The PDK used here is ASAP7 with modified .lib files: the timing, capacitance and power values were changed, while the .lef, .gds and wire RC files are unchanged. All results below are for the modified .lib, and differ from what the original PDK gives.

[config.mk]
export PLATFORM = asap7
export DESIGN_NAME = multicycle_control_flat
export DESIGN_NICKNAME = d
export VERILOG_FILES = /design/src/rtl/multicycle_control_if.sv /design/src/rtl/multicycle_control.sv /design/src/flat_wrapper.sv
export SDC_FILE = /design/constraint.sdc
export NUM_CORES = 1
export LEC_CHECK = 0
export BC_NLDM_LIB_FILES = /design/modified/asap7sc7p5t_AO_RVT_FF_nldm_211120.lib /design/modified/asap7sc7p5t_INVBUF_RVT_FF_nldm_220122.lib /design/modified/asap7sc7p5t_OA_RVT_FF_nldm_211120.lib /design/modified/asap7sc7p5t_SIMPLE_RVT_FF_nldm_211120.lib /design/modified/asap7sc7p5t_SEQ_RVT_FF_nldm_220123.lib
export BUFFER_PORTS_ARGS = -buffer_cell BUFx2_ASAP7_75t_R
export CAP_MARGIN = 15
export CELL_PAD_IN_SITES_DETAIL_PLACEMENT = 1
export CELL_PAD_IN_SITES_GLOBAL_PLACEMENT = 2
export CORE_ASPECT_RATIO = 1.2
export CORE_MARGIN = 0.5
export CORE_UTILIZATION = 37
export CORNER = BC
export CTS_BUF_LIST = BUFx8_ASAP7_75t_R
export DETAILED_ROUTE_END_ITERATION = 6
export GPL_TIMING_DRIVEN = 0
export PLACE_DENSITY = 0.91
export SYNTH_ARGS = -nofsm -noshare
export SYNTH_HDL_FRONTEND = slang
export SYNTH_SLANG_ARGS = --single-unit
[constraint.sdc]
# times in ps, capacitances in fF
create_clock -name clk_i -period 470 [get_ports clk_i]
set_input_delay 23.5 -clock clk_i [delete_from_list [all_inputs] [get_ports clk_i]]
set_output_delay 23.5 -clock clk_i [all_outputs]
set_load 2 [all_outputs]
[src/rtl/multicycle_control_if.sv]
// Bundles the control FSM's datapath strobes and shared-memory handshake.
// The master modport is the controller; the slave modport is the datapath/memory side.
interface multicycle_control_if #(
    parameter int unsigned OP_W = 6
);
    logic [OP_W-1:0] Op_i;
    logic            Zero_i;
    logic            MemAck_i;
    logic            MemReq_o;
    logic            MemWrite_o;
    logic            IorD_o;
    logic            IRWrite_o;
    logic            PCWrite_o;
    logic [1:0]      PCSource_o;
    logic            ALUSrcA_o;
    logic [1:0]      ALUSrcB_o;
    logic [1:0]      ALUOp_o;
    logic            RegDst_o;
    logic            RegWrite_o;
    logic            MemToReg_o;
    logic            InstrDone_o;
    logic            Err_o;

    modport master (
        input  Op_i, Zero_i, MemAck_i,
        output MemReq_o, MemWrite_o, IorD_o, IRWrite_o, PCWrite_o, PCSource_o,
               ALUSrcA_o, ALUSrcB_o, ALUOp_o, RegDst_o, RegWrite_o, MemToReg_o,
               InstrDone_o, Err_o
    );

    modport slave (
        output Op_i, Zero_i, MemAck_i,
        input  MemReq_o, MemWrite_o, IorD_o, IRWrite_o, PCWrite_o, PCSource_o,
               ALUSrcA_o, ALUSrcB_o, ALUOp_o, RegDst_o, RegWrite_o, MemToReg_o,
               InstrDone_o, Err_o
    );
endinterface

[src/rtl/multicycle_control.sv]
// Multi-cycle MIPS control FSM: sequences fetch/decode/execute/memory/writeback
// over one shared memory port, trapping on an illegal opcode or a memory timeout.
module multicycle_control #(
    parameter int unsigned OP_W        = 6,
    parameter int unsigned MEM_TIMEOUT = 15,
    parameter int unsigned HAS_JUMP    = 1
) (
    input logic                clk_i,
    input logic                rst_i,
    multicycle_control_if.master bus
);
    typedef enum logic [3:0] {
        StRst, StFetch, StDecode, StExecR, StWbR, StExecI, StWbI, StMemAddr,
        StMemRd, StMemWr, StWbMem, StBranch, StJump, StTrap
    } state_e;

    localparam logic [5:0] OpR    = 6'b000000;
    localparam logic [5:0] OpAddi = 6'b001000;
    localparam logic [5:0] OpLw   = 6'b100011;
    localparam logic [5:0] OpSw   = 6'b101011;
    localparam logic [5:0] OpBeq  = 6'b000100;
    localparam logic [5:0] OpJ    = 6'b000010;

    state_e     state_q, state_d;
    logic [7:0] wait_q, wait_d;
    logic       store_q, store_d;
    logic       timeout;

    always_ff @(posedge clk_i or posedge rst_i) begin
        if (rst_i) begin
            state_q <= StRst;
            wait_q  <= '0;
            store_q <= 1'b0;
        end else begin
            state_q <= state_d;
            wait_q  <= wait_d;
            store_q <= store_d;
        end
    end

    // Only meaningful in request states; ack in the limit cycle beats the trap.
    assign timeout = (wait_q == 8'(MEM_TIMEOUT)) && !bus.MemAck_i;

    always_comb begin
        state_d         = state_q;
        store_d         = store_q;
        wait_d          = '0;
        bus.MemReq_o    = 1'b0;
        bus.MemWrite_o  = 1'b0;
        bus.IorD_o      = 1'b0;
        bus.IRWrite_o   = 1'b0;
        bus.PCWrite_o   = 1'b0;
        bus.PCSource_o  = 2'b00;
        bus.ALUSrcA_o   = 1'b0;
        bus.ALUSrcB_o   = 2'b00;
        bus.ALUOp_o     = 2'b00;
        bus.RegDst_o    = 1'b0;
        bus.RegWrite_o  = 1'b0;
        bus.MemToReg_o  = 1'b0;
        bus.InstrDone_o = 1'b0;
        bus.Err_o       = 1'b0;

        unique case (state_q)
            StRst: state_d = StFetch;
            StFetch: begin
                bus.MemReq_o = 1'b1;
                if (bus.MemAck_i) begin
                    bus.IRWrite_o = 1'b1;
                    bus.PCWrite_o = 1'b1;
                    bus.ALUSrcB_o = 2'b01;
                    state_d       = StDecode;
                end else if (timeout) begin
                    state_d = StTrap;
                end else begin
                    wait_d = wait_q + 8'd1;
                end
            end
            StDecode: begin
                bus.ALUSrcB_o = 2'b11;
                state_d       = StTrap;
                if (bus.Op_i == OP_W'(OpR))    state_d = StExecR;
                if (bus.Op_i == OP_W'(OpAddi)) state_d = StExecI;
                if (bus.Op_i == OP_W'(OpLw) || bus.Op_i == OP_W'(OpSw)) state_d = StMemAddr;
                if (bus.Op_i == OP_W'(OpBeq))  state_d = StBranch;
                if (bus.Op_i == OP_W'(OpJ) && HAS_JUMP != 0) state_d = StJump;
                store_d = (bus.Op_i == OP_W'(OpSw));
            end
            StExecR: begin
                bus.ALUSrcA_o = 1'b1;
                bus.ALUOp_o   = 2'b10;
                state_d       = StWbR;
            end
            StWbR: begin
                bus.RegDst_o    = 1'b1;
                bus.RegWrite_o  = 1'b1;
                bus.InstrDone_o = 1'b1;
                state_d         = StFetch;
            end
            StExecI: begin
                bus.ALUSrcA_o = 1'b1;
                bus.ALUSrcB_o = 2'b10;
                state_d       = StWbI;
            end
            StWbI: begin
                bus.RegWrite_o  = 1'b1;
                bus.InstrDone_o = 1'b1;
                state_d         = StFetch;
            end
            StMemAddr: begin
                bus.ALUSrcA_o = 1'b1;
                bus.ALUSrcB_o = 2'b10;
                state_d       = store_q ? StMemWr : StMemRd;
            end
            StMemRd: begin
                bus.MemReq_o = 1'b1;
                bus.IorD_o   = 1'b1;
                if (bus.MemAck_i)  state_d = StWbMem;
                else if (timeout)  state_d = StTrap;
                else               wait_d  = wait_q + 8'd1;
            end
            StMemWr: begin
                bus.MemReq_o    = 1'b1;
                bus.MemWrite_o  = 1'b1;
                bus.IorD_o      = 1'b1;
                bus.InstrDone_o = bus.MemAck_i;
                if (bus.MemAck_i)  state_d = StFetch;
                else if (timeout)  state_d = StTrap;
                else               wait_d  = wait_q + 8'd1;
            end
            StWbMem: begin
                bus.RegWrite_o  = 1'b1;
                bus.MemToReg_o  = 1'b1;
                bus.InstrDone_o = 1'b1;
                state_d         = StFetch;
            end
            StBranch: begin
                bus.ALUSrcA_o   = 1'b1;
                bus.ALUOp_o     = 2'b01;
                bus.PCSource_o  = 2'b01;
                bus.PCWrite_o   = bus.Zero_i;
                bus.InstrDone_o = 1'b1;
                state_d         = StFetch;
            end
            StJump: begin
                bus.PCSource_o  = 2'b10;
                bus.PCWrite_o   = 1'b1;
                bus.InstrDone_o = 1'b1;
                state_d         = StFetch;
            end
            StTrap: bus.Err_o = 1'b1;
            default: state_d = StTrap;
        endcase
    end
endmodule

[src/flat_wrapper.sv]
// flat-port wrapper written by rule: the top's interface ports become plain ports
module multicycle_control_flat 
#(
    parameter int unsigned OP_W        = 6,
    parameter int unsigned MEM_TIMEOUT = 15,
    parameter int unsigned HAS_JUMP    = 1
)
  (clk_i, rst_i, bus_Op_i, bus_Zero_i, bus_MemAck_i, bus_MemReq_o, bus_MemWrite_o, bus_IorD_o, bus_IRWrite_o, bus_PCWrite_o, bus_PCSource_o, bus_ALUSrcA_o, bus_ALUSrcB_o, bus_ALUOp_o, bus_RegDst_o, bus_RegWrite_o, bus_MemToReg_o, bus_InstrDone_o, bus_Err_o);
  multicycle_control_if #(.OP_W(OP_W)) bus_i ();
  input logic clk_i;
  input logic rst_i;
  input wire logic [$bits(bus_i.Op_i)-1:0] bus_Op_i;
  input wire logic [$bits(bus_i.Zero_i)-1:0] bus_Zero_i;
  input wire logic [$bits(bus_i.MemAck_i)-1:0] bus_MemAck_i;
  output wire logic [$bits(bus_i.MemReq_o)-1:0] bus_MemReq_o;
  output wire logic [$bits(bus_i.MemWrite_o)-1:0] bus_MemWrite_o;
  output wire logic [$bits(bus_i.IorD_o)-1:0] bus_IorD_o;
  output wire logic [$bits(bus_i.IRWrite_o)-1:0] bus_IRWrite_o;
  output wire logic [$bits(bus_i.PCWrite_o)-1:0] bus_PCWrite_o;
  output wire logic [$bits(bus_i.PCSource_o)-1:0] bus_PCSource_o;
  output wire logic [$bits(bus_i.ALUSrcA_o)-1:0] bus_ALUSrcA_o;
  output wire logic [$bits(bus_i.ALUSrcB_o)-1:0] bus_ALUSrcB_o;
  output wire logic [$bits(bus_i.ALUOp_o)-1:0] bus_ALUOp_o;
  output wire logic [$bits(bus_i.RegDst_o)-1:0] bus_RegDst_o;
  output wire logic [$bits(bus_i.RegWrite_o)-1:0] bus_RegWrite_o;
  output wire logic [$bits(bus_i.MemToReg_o)-1:0] bus_MemToReg_o;
  output wire logic [$bits(bus_i.InstrDone_o)-1:0] bus_InstrDone_o;
  output wire logic [$bits(bus_i.Err_o)-1:0] bus_Err_o;
  assign bus_i.Op_i = bus_Op_i;
  assign bus_i.Zero_i = bus_Zero_i;
  assign bus_i.MemAck_i = bus_MemAck_i;
  assign bus_MemReq_o = bus_i.MemReq_o;
  assign bus_MemWrite_o = bus_i.MemWrite_o;
  assign bus_IorD_o = bus_i.IorD_o;
  assign bus_IRWrite_o = bus_i.IRWrite_o;
  assign bus_PCWrite_o = bus_i.PCWrite_o;
  assign bus_PCSource_o = bus_i.PCSource_o;
  assign bus_ALUSrcA_o = bus_i.ALUSrcA_o;
  assign bus_ALUSrcB_o = bus_i.ALUSrcB_o;
  assign bus_ALUOp_o = bus_i.ALUOp_o;
  assign bus_RegDst_o = bus_i.RegDst_o;
  assign bus_RegWrite_o = bus_i.RegWrite_o;
  assign bus_MemToReg_o = bus_i.MemToReg_o;
  assign bus_InstrDone_o = bus_i.InstrDone_o;
  assign bus_Err_o = bus_i.Err_o;
  multicycle_control #(.OP_W(OP_W), .MEM_TIMEOUT(MEM_TIMEOUT), .HAS_JUMP(HAS_JUMP)) u_core (.clk_i(clk_i), .rst_i(rst_i), .bus(bus_i));
endmodule
[asap7_excerpts/config.mk]
# From asap7/config.mk (excerpt)
# A value set with ?= is a default, which the design's own settings replace.
export DONT_USE_CELLS          = *x1p*_ASAP7* *xp*_ASAP7*
export DONT_USE_CELLS          += SDF* ICG*
export IO_PLACER_H             ?= M4
export IO_PLACER_V             ?= M5
export PLACE_DENSITY ?= 0.60
export MIN_ROUTING_LAYER       ?= M2
export MIN_CLK_ROUTING_LAYER   ?= M4
export MAX_ROUTING_LAYER       ?= M7
[asap7_excerpts/tech.lef]
# From asap7/lef/asap7_tech_1x_201209.lef (excerpt)
LAYER M2
  TYPE ROUTING ;
  DIRECTION HORIZONTAL ;
  WIDTH 0.018 ;
  PITCH 0.045 0.036 ;
END M2
LAYER M3
  TYPE ROUTING ;
  DIRECTION VERTICAL ;
  PITCH 0.036 ;
  WIDTH 0.018 ;
END M3
LAYER M4
  TYPE ROUTING ;
  DIRECTION HORIZONTAL ;
  PITCH 0.048 ;
  WIDTH 0.024 ;
END M4
LAYER M5
  TYPE ROUTING ;
  DIRECTION VERTICAL ;
  PITCH 0.048 ;
  WIDTH 0.024 ;
END M5
LAYER M6
  TYPE ROUTING ;
  DIRECTION HORIZONTAL ;
  PITCH 0.064 ;
  WIDTH 0.032 ;
END M6
LAYER M7
  TYPE ROUTING ;
  DIRECTION VERTICAL ;
  PITCH 0.064 ;
  WIDTH 0.032 ;
  TYPE ROUTING ;
  DIRECTION VERTICAL ;
END M7
# From asap7/lef/asap7sc7p5t_28_R_1x_220121a.lef (excerpt)
SITE asap7sc7p5t
  CLASS CORE ;
  SIZE 0.054 BY 0.270 ;
END asap7sc7p5t
[asap7_excerpts/setRC.tcl]
# From asap7/setRC.tcl (excerpt)
# Resistance in kohm and capacitance in fF, per um of wire. Final timing uses extracted values instead.
set_layer_rc -layer M2 -resistance 4.62311E-02 -capacitance 1.84542E-01
set_layer_rc -layer M3 -resistance 3.63251E-02 -capacitance 1.53955E-01
set_layer_rc -layer M4 -resistance 2.03083E-02 -capacitance 1.89434E-01
set_layer_rc -layer M5 -resistance 1.93005E-02 -capacitance 1.71593E-01
set_layer_rc -layer M6 -resistance 1.18619E-02 -capacitance 1.76146E-01
set_layer_rc -layer M7 -resistance 1.25311E-02 -capacitance 1.47030E-01
set_wire_rc -signal -resistance 3.23151E-02 -capacitance 1.73323E-01
set_wire_rc -clock -resistance 5.13971E-02 -capacitance 1.44549E-01
[asap7_excerpts/modified/cells.lib]
/* Modified .lib (not the original ASAP7 values) */
/* Excerpt of the modified library that the flow read. It holds, for a selection of cell families,
   the type with the most total area after synthesis of the first run. It also covers part of the
   worst setup path after synthesis of the first run. Delay tables are given for some arcs of that
   path, cut to the rows and columns near its slews and loads. Further tables are examples, with
   their first few index points only. Units and nominal conditions, the same in each file, are given
   once. Other cells, attributes and tables are omitted. */
/* /design/modified/asap7sc7p5t_AO_RVT_FF_nldm_211120.lib (modified) */
library (asap7sc7p5t_AO_RVT_FF_nldm_211120) {
  delay_model : table_lookup;
  capacitive_load_unit (1,ff);
  leakage_power_unit : "1pW";
  time_unit : "1ps";
  voltage_unit : "1V";
  nom_voltage : 0.77;
  lu_table_template (delay_template_7x7_x1) {
    variable_1 : input_net_transition;
    variable_2 : total_output_net_capacitance;
  }
  cell (AO21x1_ASAP7_75t_R) {
    area : 0.08748;
    leakage_power () {
      value : 95.1375;
    }
    pin (Y) {
      direction : output;
      function : "(A1 * A2) + (B)";
      timing () {
        related_pin : "A1";
        timing_sense : positive_unate;
        timing_type : combinational;
        cell_rise (delay_template_7x7_x1) {
          index_1 ("5, 10, 20");
          index_2 ("0.72, 1.44, 2.88");
          values ( \
            "9.47523, 11.2232, 14.3541", \
            "10.1499, 11.9007, 15.0275", \
            "11.2669, 13.0498, 16.2098" \
          );
        }
      }
    }
    pin (A1) {
      direction : input;
      capacitance : 0.508407;
    }
    pin (A2) {
      direction : input;
      capacitance : 0.520022;
    }
    pin (B) {
      direction : input;
      capacitance : 0.52026;
    }
  }
}
/* /design/modified/asap7sc7p5t_INVBUF_RVT_FF_nldm_220122.lib (modified) */
library (asap7sc7p5t_INVBUF_RVT_FF_nldm_211120) {
  lu_table_template (delay_template_7x7_x1) {
    variable_1 : input_net_transition;
    variable_2 : total_output_net_capacitance;
  }
  power_lut_template (power_template_7x7_x1) {
    variable_1 : input_transition_time;
    variable_2 : total_output_net_capacitance;
  }
  cell (BUFx2_ASAP7_75t_R) {
    area : 0.0729;
    leakage_power () {
      value : 85.239;
    }
    pin (Y) {
      direction : output;
      function : "A";
      timing () {
        related_pin : "A";
        timing_sense : positive_unate;
        timing_type : combinational;
        cell_rise (delay_template_7x7_x1) {
          index_1 ("5, 10");
          index_2 ("1.44, 2.88, 5.76");
          values ( \
            "10.1381, 11.9652, 15.2051", \
            "11.3563, 13.1787, 16.4205" \
          );
        }
      }
      internal_power () {
        related_pin : "A";
        rise_power (power_template_7x7_x1) {
          index_1 ("5, 10, 20");
          index_2 ("1.44, 2.88, 5.76");
          values ( \
            "0.245585, 0.256792, 0.268687", \
            "0.238234, 0.247992, 0.259316", \
            "0.231992, 0.23881, 0.244876" \
          );
        }
      }
    }
    pin (A) {
      direction : input;
      capacitance : 0.628976;
    }
  }
  cell (INVx1_ASAP7_75t_R) {
    area : 0.04374;
    leakage_power () {
      value : 55.4475;
    }
    pin (Y) {
      direction : output;
      function : "!A";
      timing () {
        related_pin : "A";
        timing_sense : negative_unate;
        timing_type : combinational;
        cell_rise (delay_template_7x7_x1) {
          index_1 ("5, 10");
          index_2 ("0.72, 1.44, 2.88");
          values ( \
            "4.68473, 6.46604, 9.95413", \
            "6.01789, 7.98289, 11.4553" \
          );
        }
      }
    }
    pin (A) {
      direction : input;
      capacitance : 0.642693;
    }
  }
}
/* /design/modified/asap7sc7p5t_OA_RVT_FF_nldm_211120.lib (modified) */
library (asap7sc7p5t_OA_RVT_FF_nldm_211120) {
  lu_table_template (delay_template_7x7_x1) {
    variable_1 : input_net_transition;
    variable_2 : total_output_net_capacitance;
  }
  cell (OA21x2_ASAP7_75t_R) {
    area : 0.10206;
    leakage_power () {
      value : 106.554;
    }
    pin (Y) {
      direction : output;
      function : "(A1 * B) + (A2 * B)";
      timing () {
        related_pin : "A1";
        timing_sense : positive_unate;
        timing_type : combinational;
        cell_rise (delay_template_7x7_x1) {
          index_1 ("5, 10");
          index_2 ("1.44, 2.88");
          values ( \
            "13.4131, 15.5833", \
            "14.6664, 16.8371" \
          );
        }
      }
    }
    pin (A1) {
      direction : input;
      capacitance : 0.704927;
    }
    pin (A2) {
      direction : input;
      capacitance : 0.739279;
    }
    pin (B) {
      direction : input;
      capacitance : 0.725406;
    }
  }
}
/* /design/modified/asap7sc7p5t_SIMPLE_RVT_FF_nldm_211120.lib (modified) */
library (asap7sc7p5t_SIMPLE_RVT_FF_nldm_250407) {
  lu_table_template (delay_template_7x7) {
    variable_1 : input_net_transition;
    variable_2 : total_output_net_capacitance;
  }
  power_lut_template (power_template_7x7) {
    variable_1 : input_transition_time;
    variable_2 : total_output_net_capacitance;
  }
  cell (AND2x4_ASAP7_75t_R) {
    area : 0.1458;
    pin (Y) {
      direction : output;
      function : "(A * B)";
      timing () {
        related_pin : "B";
        timing_sense : positive_unate;
        timing_type : combinational;
        cell_rise (delay_template_7x7) {
          index_1 ("5, 10");
          index_2 ("2.88, 5.76");
          values ( \
            "16.1566, 19.027", \
            "17.8322, 20.6982" \
          );
        }
      }
    }
    pin (A) {
      direction : input;
      capacitance : 0.902632;
    }
    pin (B) {
      direction : input;
      capacitance : 0.86984;
    }
  }
  cell (AND3x1_ASAP7_75t_R) {
    area : 0.08748;
    cell_leakage_power : 62.5478;
    leakage_power () {
      value : 62.5478;
    }
    pin (Y) {
      direction : output;
      function : "(A * B * C)";
      internal_power () {
        related_pin : "C";
        rise_power (power_template_7x7) {
          index_1 ("5, 10, 20");
          index_2 ("0.72, 1.44, 2.88");
          values ( \
            "0.391095, 0.401716, 0.414532", \
            "0.379563, 0.390069, 0.402925", \
            "0.368863, 0.375736, 0.387189" \
          );
        }
      }
    }
    pin (A) {
      direction : input;
      capacitance : 0.522658;
    }
    pin (B) {
      direction : input;
      capacitance : 0.489958;
    }
    pin (C) {
      direction : input;
      capacitance : 0.516334;
    }
  }
  cell (MAJx2_ASAP7_75t_R) {
    area : 0.13122;
    cell_leakage_power : 226.375;
    leakage_power () {
      value : 226.375;
    }
    pin (Y) {
      direction : output;
      function : "(A * B) + (A * C) + (B * C)";
      timing () {
        related_pin : "A";
        timing_sense : positive_unate;
        timing_type : combinational;
        cell_rise (delay_template_7x7) {
          index_1 ("5, 10");
          index_2 ("1.44, 2.88");
          values ( \
            "14.2339, 16.4361", \
            "15.471, 17.6698" \
          );
        }
      }
    }
    pin (A) {
      direction : input;
      capacitance : 0.699694;
    }
    pin (B) {
      direction : input;
      capacitance : 1.32574;
    }
    pin (C) {
      direction : input;
      capacitance : 1.14168;
    }
  }
  cell (NAND2x1_ASAP7_75t_R) {
    area : 0.08748;
    cell_leakage_power : 107.344;
    leakage_power () {
      value : 107.344;
    }
    pin (Y) {
      direction : output;
      function : "(!A) + (!B)";
      timing () {
        related_pin : "A";
        timing_sense : negative_unate;
        timing_type : combinational;
        cell_rise (delay_template_7x7) {
          index_1 ("5, 10, 20");
          index_2 ("0.72, 1.44, 2.88");
          values ( \
            "9.38348, 11.8062, 16.5157", \
            "11.3667, 13.8039, 18.5454", \
            "14.8761, 17.776, 22.7044" \
          );
        }
      }
    }
    pin (A) {
      direction : input;
      capacitance : 1.07898;
    }
    pin (B) {
      direction : input;
      capacitance : 1.08055;
    }
  }
  cell (NOR2x1_ASAP7_75t_R) {
    area : 0.08748;
    cell_leakage_power : 44.9554;
    leakage_power () {
      value : 44.9554;
    }
    pin (Y) {
      direction : output;
      function : "(!A * !B)";
      timing () {
        related_pin : "A";
        timing_sense : negative_unate;
        timing_type : combinational;
        cell_rise (delay_template_7x7) {
          index_1 ("5, 10");
          index_2 ("0.72, 1.44");
          values ( \
            "5.4229, 6.93272", \
            "6.39697, 7.95498" \
          );
        }
      }
    }
    pin (A) {
      direction : input;
      capacitance : 1.03497;
    }
    pin (B) {
      direction : input;
      capacitance : 1.04898;
    }
  }
  cell (OR4x1_ASAP7_75t_R) {
    area : 0.10206;
    cell_leakage_power : 62.144;
    leakage_power () {
      value : 62.144;
    }
    pin (Y) {
      direction : output;
      function : "(A) + (B) + (C) + (D)";
      timing () {
        related_pin : "D";
        timing_sense : positive_unate;
        timing_type : combinational;
        cell_fall (delay_template_7x7) {
          index_1 ("20, 40");
          index_2 ("0.72, 1.44");
          values ( \
            "33.3343, 36.7945", \
            "36.1862, 39.7199" \
          );
        }
      }
    }
    pin (A) {
      direction : input;
      capacitance : 0.558391;
    }
    pin (B) {
      direction : input;
      capacitance : 0.521598;
    }
    pin (C) {
      direction : input;
      capacitance : 0.520484;
    }
    pin (D) {
      direction : input;
      capacitance : 0.535877;
    }
  }
  cell (OR4x2_ASAP7_75t_R) {
    area : 0.11664;
    pin (Y) {
      direction : output;
      function : "(A) + (B) + (C) + (D)";
      timing () {
        related_pin : "A";
        timing_sense : positive_unate;
        timing_type : combinational;
        cell_fall (delay_template_7x7) {
          index_1 ("40, 80");
          index_2 ("2.88, 5.76, 11.52");
          values ( \
            "48.5467, 54.798, 65.1071", \
            "59.2081, 65.5622, 76.0627" \
          );
        }
      }
    }
    pin (A) {
      direction : input;
      capacitance : 0.55841;
    }
    pin (B) {
      direction : input;
      capacitance : 0.521875;
    }
    pin (C) {
      direction : input;
      capacitance : 0.519931;
    }
    pin (D) {
      direction : input;
      capacitance : 0.535258;
    }
  }
  cell (TIEHIx1_ASAP7_75t_R) {
    area : 0.04374;
    cell_leakage_power : 1.13295;
    leakage_power () {
      value : 1.13295;
    }
    pin (H) {
      direction : output;
      function : "1";
    }
  }
  cell (XOR2x2_ASAP7_75t_R) {
    area : 0.16038;
    cell_leakage_power : 160.874;
    leakage_power () {
      value : 160.874;
    }
    pin (Y) {
      direction : output;
      function : "(A * !B) + (!A * B)";
      timing () {
        related_pin : "B";
        timing_sense : non_unate;
        timing_type : combinational;
        cell_rise (delay_template_7x7) {
          index_1 ("5, 10, 20, 40");
          index_2 ("1.44, 2.88");
          values ( \
            "22.3309, 24.792", \
            "23.8686, 26.3367", \
            "26.6512, 29.1172", \
            "30.8142, 33.2692" \
          );
        }
      }
    }
    pin (A) {
      direction : input;
      capacitance : 0.846452;
    }
    pin (B) {
      direction : input;
      capacitance : 0.919479;
    }
  }
}
/* /design/modified/asap7sc7p5t_SEQ_RVT_FF_nldm_220123.lib (modified) */
library (asap7sc7p5t_SEQ_RVT_FF_nldm_220123) {
  lu_table_template (delay_template_7x7) {
    variable_1 : input_net_transition;
    variable_2 : total_output_net_capacitance;
  }
  power_lut_template (passive_power_template_7x1) {
    variable_1 : input_transition_time;
  }
  cell (DFFASRHQNx1_ASAP7_75t_R) {
    area : 0.37908;
    leakage_power () {
      value : 280.286;
    }
    pin (QN) {
      direction : output;
      function : "IQN";
      timing () {
        related_pin : "CLK";
        timing_sense : non_unate;
        timing_type : rising_edge;
        cell_fall (delay_template_7x7) {
          index_1 ("5, 10, 20");
          index_2 ("1.44, 2.88, 5.76, 11.52");
          values ( \
            "45.698, 52.835, 63.7206, 81.276", \
            "47.435, 54.5728, 65.4551, 83.0099", \
            "50.5945, 57.742, 68.6249, 86.1766" \
          );
        }
      }
    }
    pin (CLK) {
      direction : input;
      capacitance : 0.508184;
      internal_power () {
        when : "(!D * !RESETN * !SETN * !QN)";
        rise_power (passive_power_template_7x1) {
          index_1 ("5, 10");
          values ( \
            "0.277635, 0.273618" \
          );
        }
      }
    }
    pin (D) {
      direction : input;
      capacitance : 0.629663;
    }
    pin (RESETN) {
      direction : input;
      capacitance : 0.810938;
    }
    pin (SETN) {
      direction : input;
      capacitance : 1.1761;
    }
    ff (IQN,IQNN) {
      clear : "!SETN";
      clocked_on : "CLK";
      next_state : "!D";
      preset : "!RESETN";
    }
  }
}
# results with the modified .lib
# The excerpt's cells in the synthesized netlist of the first run
# synth_cells_by_type
cell	count	area_um2
DFFASRHQNx1	13	4.928
AND3x1	15	1.312
BUFx2	10	0.729
AO21x1	7	0.612
NAND2x1	7	0.612
OR4x1	5	0.510
INVx1	11	0.481
XOR2x2	3	0.481
OA21x2	4	0.408
NOR2x1	2	0.175
AND2x4	1	0.146
MAJx2	1	0.131
OR4x2	1	0.117
TIEHIx1	1	0.044
types not in the excerpt (15)	33	3.514
all cells	114	14.201

# Worst setup path after synthesis of the first run, arc by arc
# No wires, ideal clock.
# synth_launch
path_kind	register -> register
launch_clk_at_ps	0.0
# synth_path_arcs
cell	arc	edge_in_out	input_slew_ps	fanout	load_cap_fF	cell_delay_ps
DFFASRHQNx1	CLK->QN	rise->fall	0.0	6	5.16	59.7
OR4x2	A->Y	fall->fall	42.5	6	4.33	52.4
OR4x1	D->Y	fall->fall	24.0	2	1.42	37.3
XOR2x2	B->Y	fall->rise	16.8	1	0.87	24.8
AND2x4	B->Y	rise->rise	7.0	1	0.63	14.6
# synth_path_end
arrival_ps	188.7
required_ps	453.5
setup_slack_ps	264.8

# results with the modified .lib
==> results_dict.tcl, run 1 <==
set metrics [dict create \
    status "finished, final reports clean" \
    worstMarginPinSlew_ps 72.4 \
    cp-start-kind "flip-flop" \
    clk_latency_ps 25 \
    numCtsBuffers 3 \
    syn-cell-area_um2 14.2 \
    start_util_pct 39.4 \
    die_x_um 6.66 \
    grt_pass1_vias 1153 \
    dr.pass1.iters 2 \
    final_common_cell "BUFx2" \
    cts_setup_buffers 0 \
    wire_per_inst_um 1.54 \
    wirelength_um 315 \
    finalSetupViolCount 0 \
    ir_drop_mv 6.50 \
    htreeDepth 1 \
    ys_warn_count 1 \
    core_um2 36.0 \
    leakagePower_uw 0.0109 \
    maxCapViolations 0 \
    dieArea_um2 51.8 \
    ys.flop_type "DFFASRHQNx1" \
    yosysUniqueCellTypes 29 \
    cts-resized-gates 0 \
    syn2layout_area_growth_pct 30.9 \
    fin_crit_ps 216 \
    p_per_area_nw_per_um2 13800 \
    drc 0 \
    slew_viol_final 0 \
    rsz0062_at_grt "false" \
    final_cell_mix "BUFx2, AND3x1, DFFASRHQNx1, TIEHIx1, INVx1" \
    hold-worst-slack_ps 6.88 \
    netlist.area_leader.share_pct 34.7 \
    critPathRequiredTime_ps 480 \
    cts.path.max_buffers 2 \
    place.gp.congestion 0.493 \
    relSlewSlack_pct 77.4 \
    num_vias 1214 \
    root_buffer "BUFx8" \
    hold_viol 0 \
    skew_ps 0.754 \
    clkTransAtPathRegs_ps 7 \
    nets 167 \
    synth_seq_cells 13 \
    ioPinCount 27 \
    grt_pass1_wl_um 506 \
    diodes 0 \
    hold_path_class "input port to asynchronous set/reset pin" \
    cp-end-kind "flip-flop" \
    synthTopCellsByArea "DFFASRHQNx1, AND3x1, BUFx2" \
    fp.dieH_um 7.79 \
    dr.first_iter.drc_count 4 \
    tns_ps 0 \
    syn_avg_cell_area_um2 0.125 \
    io_buffers 26 \
    grt.total_usage_pct 7.77 \
    cts_sinks 13 \
    cts_tree "done" \
    ctsHoldBuffers 0 \
    postSynth.asyncResetShare_pct 100 \
    dp_hpwl_um 247 \
    utilization_pct 51.6 \
    ant_nets 0 \
    path_max_fanout 6 \
    grt.overflow.total 0 \
    path_class "flip-flop to flip-flop" \
    grt_max_degree 14 \
    fmax_mhz 4640 \
    vias_per_cell 5.95 \
    final.period_utilization_pct 45.9 \
    drive_gt1_share_pct 41.7 \
    row_count 24 \
    synth_seq_area_share_pct 34.7 \
    synth_top_area_cell "DFFASRHQNx1" \
    crit_arrival_ps 226 \
    synth_cells 114 \
]
sequential cells by signal (all words and copies together) (netlist names):
name / cells
u_core.state_q: 4
u_core.store_q: 1
u_core.wait_q: 8
critical path: stages, from the launching register on:
cell	delay [ps]
DFFASRHQNx1	65
OR4x2	55
OR4x1	39
XOR2x2	25
AND2x4	15
kinds of logic after synthesis:
logic type               count (synthesis)  share of synthesized area, %
AND/OR/NAND/NOR                         55                          37.0
AO/OA/AOI/OAI                           20                          15.2
XOR/XNOR                                 3                          3.39
adder cells (fa/ha/maj)                  1                         0.924
flip-flops                              13                          34.7
other                                    1                         0.308
buffers and inverters                   21                          8.52
cells in the mapped netlist (2+ instances only):
cell and count:
OA211x2 2, OR3x1 3, OR4x1 5, XOR2x2 3
NAND2x1 7, AO21x1 7, OR2x2 4, AND4x1 4
BUFx2 10, AND3x1 15, AO32x1 2, AND2x2 7
OAI21x1 2, DFFASRHQNx1 13, AND5x1 2, NOR2x1 2
INVx1 11, OA21x2 4
layer usage:
metal  track usage (%)  wire length [um]
M6                   0                 0
M7                   0                 0
M2                17.2               122
M4                1.67                16
M5                2.41                11
M3                16.3               165
report_power, final:
group	switching [uW]	internal (uW)	leakage, uW
combinational	75.4	84.2	0.00842
clock	14.5	32.0	0.000475
sequential	13.2	36.3	0.00199
through the flow:
step	setup WS, ps	instances	area (um2)	total power (uW)
after floorplan	265	126	14.7	171
after CTS	254	204	18.6	256
final	254	204	18.6	256
after detailed placement	255	200	18.0	210
after global routing	250	204	18.6	265
after global placement	259	200	18.0	208
cell type report:
type                       count  area [um2]
inverter                      11       0.481
timing repair buffer          26        1.90
fill                         271        17.5
clock inverter                 1      0.0437
tap                           48        1.40
multi-input combinational     79        8.02
buffer                        10       0.729
tie                           13       0.569
clock buffer                   3       0.525
sequential                    13        4.93
path summary, 6_finish.rpt:
| kind | startpoint | endpoint | slack, ps | cells after the start |
|---|---|---|---|---|
| worst max-delay path | u_core.wait_q[0] | u_core.wait_q[7] | 254 | 4 |
| worst min-delay path | rst_i | u_core.store_q | 7 | 2 |
| max in group asynchronous | rst_i | u_core.wait_q[4] | 449 | 2 |
| worst max register to register | u_core.wait_q[0] | u_core.wait_q[7] | 254 | 4 |
| min in group clk_i | bus_Op_i[3] | u_core.store_q | 14 | 3 |
| worst min register to register | u_core.store_q | u_core.store_q | 43 | 1 |
(Power assumes the default switching activity.)
==> run 2: changes to the inputs <==
- CORE_UTILIZATION: 37 -> 31
- PLACE_DENSITY: 0.91 -> 0.82
- clock period: 470 -> 190 ps (I/O delays scaled with it)
# results with the modified .lib
==> results_dict.tcl, run 2 (synthesis gave the netlist of run 1 again) <==
set metrics [dict create \
    worstMarginPinSlew_ps 73.2 \
    critical-path-max-stage-delay_ps 51 \
    start_util_pct 31.9 \
    swShare_pct 39.5 \
    final_area_um2 19.7 \
    critPathBufInv 0 \
    pwr-share-seq_pct 15.9 \
    cts.path.max_buffers 2 \
    critPathRequiredTime_ps 200 \
    dr.first_iter.drc_count 18 \
    num_vias 1217 \
    ff2ff_setup_slack_ps 0.6 \
    vias_per_cell 5.51 \
    grt.overflow.total 0 \
    finalPower_uw 669 \
    cp-start-kind "flip-flop" \
    wirelength_um 315 \
    ir_drop_mv 4.48 \
    combPwrFrac_pct 66.5 \
    dieArea_um2 60.4 \
    drc 0 \
    skew_ps 1.26 \
    p_per_area_nw_per_um2 33900 \
    largest_reg_flops 8 \
    hold_path_class "input port to asynchronous set/reset pin" \
    die_x_um 7.18 \
    nets 178 \
    finalSetupViolCount 0 \
    cp-end-kind "flip-flop" \
    clk_latency_ps 26 \
    rsz0062_at_grt "true" \
    place_area_um2 18.2 \
    wire_per_inst_um 1.43 \
    row_count 27 \
    root_buffer "BUFx8" \
    dr.pass1.iters 3 \
    worstPathCellList "OR4x2 > OR4x1 > XOR2x2 > AND2x4" \
    grt.total_usage_pct 6.77 \
    fin_crit_ps 189 \
    diodes 0 \
    maxCapViolations 0 \
    hold-worst-slack_ps 2.34 \
    grt_pass1_wl_um 511 \
    grt_pass1_vias 1211 \
    syn2layout_area_growth_pct 38.9 \
    ioPinCount 27 \
    path_max_fanout 5 \
    final.period_utilization_pct 99.7 \
    p_sw_uw 264 \
    fp.dieH_um 8.41 \
    crit_arrival_ps 200 \
    fmax_mhz 5280 \
    path_class "flip-flop to flip-flop" \
    core_um2 44.5 \
    cts_tree "done" \
    place.gp.congestion 0.478 \
    io_buffers 26 \
    clkTransAtPathRegs_ps 8 \
    hold_viol 0 \
    ant_nets 0 \
    tns_ps 0 \
    numCtsBuffers 3 \
    drive_gt1_share_pct 46.1 \
    cts_sinks 13 \
    top_register "u_core.wait_q" \
    final_cell_mix "BUFx2, AND3x1, DFFASRHQNx1, TIEHIx1, INVx1" \
    slew_viol_final 0 \
    status "finished, final reports clean" \
    grt_max_degree 14 \
    fill_cells 313 \
    critPathSlowestCell "DFFASRHQNx1" \
    final_common_cell "BUFx2" \
    htreeDepth 1 \
    cp_top_family "simple AND/OR/NAND/NOR gates" \
    leakagePower_uw 0.0121 \
    top_regs "u_core.wait_q (8), u_core.state_q (4), u_core.store_q (1)" \
    intPower_uw 405 \
    clock_power_share_pct 17.6 \
    dp_hpwl_um 243 \
    relSlewSlack_pct 77.1 \
]
-- run 2: power groups by stage --
stage	clock network [uW]	registers (uW)	logic [uW]
after global routing	122	108	465
after global placement	0	123	395
after CTS	119	107	440
after detailed placement	0	123	396
after floorplan	0	119	305
final	118	106	445
-- run 2: final timing paths --
kind,cells after the start,startpoint,end
worst max-delay path,4,u_core.wait_q[3],u_core.wait_q[7]
worst min-delay path,3,rst_i,u_core.wait_q[6]
worst max register to register,4,u_core.wait_q[3],u_core.wait_q[7]
worst min register to register,1,u_core.store_q,u_core.store_q
max in group asynchronous,3,rst_i,u_core.state_q[2]
min in group clk_i,3,bus_Op_i[4],u_core.store_q
-- run 2: what timing repair did --
| action | 4_1_cts | 5_1_grt |
|---|---|---|
| resized for setup | 0 | 1 |
| hold buffers | 2 | 0 |
| hold endpoints to repair | 14 | 0 |
| setup buffers | 6 | 3 |
| pin swaps | 0 | 2 |
| endpoints found under the setup margin | 5 | 4 |
-- run 2: area by class of cell --
class,instances,area [um2],share of cell area (%)
Buffer,10,0.744,3.77
Clock buffer,3,0.525,2.66
Clock inverter,1,0.0583,0.296
Inverter,11,0.481,2.44
Multi-Input combinational cell,79,8.02,40.7
Sequential cell,13,4.93,25.0
Tap cell,54,1.57,7.98
Tie cell,13,0.569,2.88
Timing Repair Buffer,37,2.83,14.3
-- run 2: routing by layer --
layer  GRT usage (%)  wire length [um]  share of wire, %
M7                 0                 0                 0
M6                 0                 0                 0
M5              2.01                10               3.2
M4              2.06                18               5.7
M3              15.2               175                56
M2              13.2               111                35
-- run 2: stage by stage --
stage	utilization [%]	setup WS [ps]	instances
detailed placement	40.9	-20.3	206
global placement	40.9	-18.9	206
global route	44.3	-3.24	221
finish	44.3	0.641	221
CTS	43.7	-3.07	218
floorplan	-	-12.7	126
-- run 2: tightest hold or removal path: cells and delay by family --
kind,cells,cell delay [ps]
buf+inv,3,46
